==> src/rtl/muldiv_pkg.sv <==
// Shared definitions for the multiply/divide sequencer.
// Op encodings, FSM states and the default datapath width.
package muldiv_pkg;

  localparam int DEF_WIDTH = 32;

  typedef enum logic [1:0] {
    OP_MULT = 2'b00,
    OP_DIV  = 2'b01,
    OP_MFHI = 2'b10,
    OP_MFLO = 2'b11
  } op_e;

  typedef enum logic [1:0] {
    IDLE     = 2'b00,
    MULT_RUN = 2'b01,
    DIV_RUN  = 2'b10
  } state_e;

endpackage

==> src/rtl/muldiv_ctrl_hilo_regs.sv <==
// Architectural HI/LO register pair.
// Loaded from either the multiplier or the divider results.
module hilo_regs
  import muldiv_pkg::*;
#(
  parameter int WIDTH = DEF_WIDTH
) (
  input  logic             clk,
  input  logic             reset,
  input  logic             we,
  input  logic             sel_div,
  input  logic [WIDTH-1:0] mult_hi,
  input  logic [WIDTH-1:0] mult_lo,
  input  logic [WIDTH-1:0] div_hi,
  input  logic [WIDTH-1:0] div_lo,
  output logic [WIDTH-1:0] hi,
  output logic [WIDTH-1:0] lo
);

  // Capture the selected unit's result on a write enable.
  always_ff @(posedge clk) begin
    if (reset) begin
      hi <= '0;
      lo <= '0;
    end else if (we) begin
      hi <= sel_div ? div_hi : mult_hi;
      lo <= sel_div ? div_lo : mult_lo;
    end
  end

endmodule

==> src/rtl/muldiv_ctrl.sv <==
// Sequencer between the CPU control unit and the iterative
// multiplier/divider: start pulses, stall, HI/LO, errors.
module muldiv_ctrl
  import muldiv_pkg::*;
#(
  parameter int WIDTH   = DEF_WIDTH,
  parameter int TIMEOUT = 40
) (
  input  logic             clk,
  input  logic             reset,
  input  logic             op_valid,
  input  logic [1:0]       op,
  input  logic [WIDTH-1:0] srcA,
  input  logic [WIDTH-1:0] srcB,
  output logic             busy,
  output logic [WIDTH-1:0] result,
  output logic             result_valid,
  output logic             divZero,
  output logic             timeout,
  output logic             mult_start,
  output logic             div_start,
  output logic [WIDTH-1:0] unit_a,
  output logic [WIDTH-1:0] unit_b,
  input  logic             mult_done,
  input  logic             div_done,
  input  logic [WIDTH-1:0] mult_hi,
  input  logic [WIDTH-1:0] mult_lo,
  input  logic [WIDTH-1:0] div_hi,
  input  logic [WIDTH-1:0] div_lo,
  output logic [WIDTH-1:0] hi,
  output logic [WIDTH-1:0] lo
);

  localparam int CW = $clog2(TIMEOUT + 1);

  state_e           state, state_nx;
  logic [CW-1:0]    cnt, cnt_nx, cnt_inc;
  logic [WIDTH-1:0] ua_nx, ub_nx, res_nx;
  logic             busy_nx, rv_nx, dz_nx;
  logic             to_nx, ms_nx, ds_nx;
  logic             we, sel_div, unit_done;

  assign cnt_inc = cnt + CW'(1);

  // A done raised during the start pulse cycle is too early.
  assign unit_done = (state == MULT_RUN) ? mult_done
                                         : div_done;

  // Next-state, counter and registered-output decisions.
  always_comb begin
    state_nx = state;
    cnt_nx   = cnt;
    ua_nx    = unit_a;
    ub_nx    = unit_b;
    res_nx   = result;
    rv_nx    = 1'b0;
    dz_nx    = 1'b0;
    to_nx    = 1'b0;
    ms_nx    = 1'b0;
    ds_nx    = 1'b0;
    we       = 1'b0;
    sel_div  = 1'b0;
    unique case (state)
      IDLE: begin
        if (op_valid) begin
          unique case (op_e'(op))
            OP_MULT: begin
              state_nx = MULT_RUN;
              ms_nx    = 1'b1;
              ua_nx    = srcA;
              ub_nx    = srcB;
              cnt_nx   = '0;
            end
            OP_DIV: begin
              if (srcB == '0) begin
                dz_nx = 1'b1;
              end else begin
                state_nx = DIV_RUN;
                ds_nx    = 1'b1;
                ua_nx    = srcA;
                ub_nx    = srcB;
                cnt_nx   = '0;
              end
            end
            OP_MFHI: begin
              res_nx = hi;
              rv_nx  = 1'b1;
            end
            OP_MFLO: begin
              res_nx = lo;
              rv_nx  = 1'b1;
            end
          endcase
        end
      end
      MULT_RUN, DIV_RUN: begin
        cnt_nx = cnt_inc;
        if (unit_done && !(mult_start || div_start)) begin
          we       = 1'b1;
          sel_div  = (state == DIV_RUN);
          state_nx = IDLE;
        end else if (cnt_inc == CW'(TIMEOUT)) begin
          to_nx    = 1'b1;
          state_nx = IDLE;
        end
      end
      default: state_nx = IDLE;
    endcase
    busy_nx = (state_nx != IDLE);
  end

  // State, counter and all registered outputs.
  always_ff @(posedge clk) begin
    if (reset) begin
      state        <= IDLE;
      cnt          <= '0;
      busy         <= 1'b0;
      result       <= '0;
      result_valid <= 1'b0;
      divZero      <= 1'b0;
      timeout      <= 1'b0;
      mult_start   <= 1'b0;
      div_start    <= 1'b0;
      unit_a       <= '0;
      unit_b       <= '0;
    end else begin
      state        <= state_nx;
      cnt          <= cnt_nx;
      busy         <= busy_nx;
      result       <= res_nx;
      result_valid <= rv_nx;
      divZero      <= dz_nx;
      timeout      <= to_nx;
      mult_start   <= ms_nx;
      div_start    <= ds_nx;
      unit_a       <= ua_nx;
      unit_b       <= ub_nx;
    end
  end

  hilo_regs #(
    .WIDTH(WIDTH)
  ) u_hilo (
    .clk    (clk),
    .reset  (reset),
    .we     (we),
    .sel_div(sel_div),
    .mult_hi(mult_hi),
    .mult_lo(mult_lo),
    .div_hi (div_hi),
    .div_lo (div_lo),
    .hi     (hi),
    .lo     (lo)
  );

endmodule

==> config.mk <==
export PLATFORM = ihp-sg13g2
export DESIGN_NAME = muldiv_ctrl
export DESIGN_NICKNAME = d
export VERILOG_FILES = /design/src/rtl/muldiv_pkg.sv /design/src/rtl/muldiv_ctrl_hilo_regs.sv /design/src/rtl/muldiv_ctrl.sv
export SDC_FILE = /design/constraint.sdc
export NUM_CORES = 1
export LEC_CHECK = 0
export ABC_AREA = 1
export BUFFER_PORTS_ARGS = -buffer_cell sg13g2_buf_2
export CORE_AREA = 20 20 277 280
export CTS_CLUSTER_DIAMETER = 60
export DETAILED_ROUTE_END_ITERATION = 8
export DIE_AREA = 0 0 297 300
export PLACE_DENSITY = 0.42
export SETUP_SLACK_MARGIN = 0.05
export SYNTH_ARGS = -nofsm -noshare
export SYNTH_HDL_FRONTEND = slang
export SYNTH_SLANG_ARGS = --single-unit
==> constraint.sdc <==
create_clock -name clk -period 1.9 [get_ports clk]
set_clock_uncertainty 0.15 [all_clocks]
set_input_delay 0.38 -clock clk [delete_from_list [all_inputs] [get_ports clk]]
set_output_delay 0.38 -clock clk [all_outputs]
set_load 0.05 [all_outputs]
==> metrics.cfg <==
[logic_synthesis]
synth.distinct_cells=30
syn-cell-area_um2=16300
synth_xor_area_share_pct=0
synthFlopType=dfrbpq_1
synth.avg_cell_area_um2=17.5
synth_compound_area_share_pct=16.8
ys_seq_area_share_pct=52.4
synth_comb_area_leader=simple AND/OR/NAND/NOR gates
yosys_warnings=1
synthSimpleGateAreaFrac_pct=22.6
ys_ff_latch=174
synthCells=928
muxShareOfSynthArea_pct=0

[layout]
syn2layout_area_growth_pct=39.0
final_util_pct=34.3
seqCellArea_um2=8520
fillerInstances=4419
final_common_cell=buf_2
antenna_cells=0
final_area_um2=22600
layout_common_cells=398 x buf_2, 174 x dfrbpq_1, 174 x tiehi
final_layout_size_suffix_gt1_share_pct=38.5
fin_nets=1783
multi_input_area_um2=6400

[pwr]
sw_frac_of_total_pct=20.9
p_int_mw=8.18
p_sw_mw=2.16
irDropWorstVdd_v=0.00972
combinationalPowerShare_pct=12.0
power_frac_clock_pct=36.7
cellLeakagePower_nw=2830
p_per_area_nw_per_um2=457
p_seq_share_pct=51.3
total_power_mw=10.3

[global_routing]
busiest_layer=Metal2
metal4_usage_pct=0
grt_use_total_pct=6.92
grt.metal3_usage_pct=13.4
grt_use_metal2_pct=14.3
antenna_found_initial=0
grt_pass1_wl_um=68300
grt_overflow=0
grt_pass1_vias=8949
grt_max_degree=17

[die]
design.die.area_um2=89100
start_util_pct=24.7
die_w_um=297
core_um2=66000
die_y_um=300
fp-row-count=68
io_pins=365
taps=0

[worst_setup_path]
crit_path_end_kind=flip-flop
cpPeakStageDelay_ns=0.36
critPathTopFamily=buffers and inverters
cp.required_ns=2.00
slowest_stage=dlygate4sd3_1
path_cells=dlygate4sd3_1, buf_2, nor2_1, nand2_1, nor2_2, nand2_2, nor2_2, nand2_2, nand2_2, buf_2, buf_4, nor2_1, nor3_1
path_max_fanout=8
critPathLaunchType=primary input
worst-path-buf-inv=4
worstSetupPathType=in2reg
worstPathArrival_ns=1.81
crit_top_cell=nand2_2

[sta]
max_freq_mhz=584
slew_viol_final=0
rsz0062_at_grt=no
hold_viol=0
fanout_violations=1
fin_tns_setup_ns=0
setup_viol=0
timing.final.ws_setup_ns=0.188
post-route-min-period_ns=1.71
tightest_slew_ns=0.366
finalCritPeriodShare_pct=90.1
slew_headroom_pct=85.4

[clocking]
cts-root-buf=buf_8
htreeDepth=5
cts_made_buffers=49
tritoncts=built
insertion_delay_ns=0.38
cts_buffer_depth=3
clock_sinks=174
cts_resized=0
postCtsSetupRepairBufs=0
cts.clk_slew.worst_paths_ns=0.03
hold_buffers=0

[outcome]
violations=max-fanout violations
outcome=complete, but fails checks

[drt]
ant_nets=0
post-route-drc-count=0
viasPerCell=5.00
dr.first_iter.drc_count=259
vias=7980
dr.pass1.iters=4
finalWirelength_um=47600
wl_per_cell_um=29.8

[hold_path]
worst_hold_path_type=in2reg

[placement]
gp_congestion=0.611
dp_slack_ns=0.0534
port_buffers=364
placed_cell_area_um2=21000
dp_hpwl_um=39200

[flow_run]
drv_cap=0

-- final timing paths --
check             start       endpoint  slack (ns)  cells past startpoint
max            srcB[21]     unit_b[18]        0.19                     13
min            srcB[26]     unit_b[26]        0.04                      3
max reg2reg    state[1]  u_hilo.hi[29]        0.26                      9
min reg2reg  unit_a[17]     unit_a[17]        0.15                      2
-- power by group through the flow --
stage	Combinational (mW)	Sequential, mW	Clock [mW]
2_1_floorplan	0.483	5.65	0
3_3_place_gp	1.25	5.35	0
4_1_cts	1.25	5.31	3.91
6_report	1.24	5.31	3.80
3_5_place_dp	1.25	5.35	0
5_1_grt	1.35	5.32	4.08
-- kinds of logic (layout without fill, tap and decap cells) --
group / Yosys count / in the layout
simple gates: 363 / 363
compound gates: 300 / 300
buf+inv: 90 / 585
other cells: 1 / 174
flops: 174 / 174
-- tightest hold or removal path: stages --
cell and delay, ns:
buf_2 0.07, nor2_2 0.06, nor3_2 0.04
-- state kept, by name (all words and copies together), names as in the netlist --
register      cells
unit_b           32
mult_start        1
result           32
u_hilo.hi        32
cnt               6
busy              1
unit_a           32
div_start         1
u_hilo.lo        32
timeout           1
result_valid      1
state             2
divZero           1
-- Yosys cell counts (all sizes together), types with 2 or more instances --
cell type	n	share of area [%]
nor2	160	8.6
nand2b	65	3.7
or2	2	0.11
o21ai	164	9.1
dfrbpq	174	52
nand3	7	0.39
inv	16	0.68
a21oi	136	7.6
buf	74	7.5
nor4	2	0.13
nor3	64	6.2
nand2	24	1.2
nor2b	36	2.1
-- cell type report --
class                           count  share of cell area, %
Clock buffer                       49                   6.65
Sequential cell                   174                   37.7
Inverter                           16                  0.489
Tie cell                          174                   5.58
Clock inverter                     14                  0.337
Timing Repair Buffer              506                   20.9
Multi-Input combinational cell    663                   28.3
-- metrics by stage --
stage                     std cells  hold WS (ns)
after floorplan                1101         0.132
after global placement         1529         0.148
after detailed placement       1530         0.149
after CTS                      1593       0.00243
after global routing           1596       0.00508
final                          1596        0.0435
-- layer usage --
layer	wire, um	vias to the layer above	share of wire (%)
Metal5	73	-	0.15
Metal4	136	2	0.29
Metal3	25200	32	53
Metal2	22200	3510	47
Metal1	-	4436	-
Note: power is estimated with default switching activity, not from simulation.
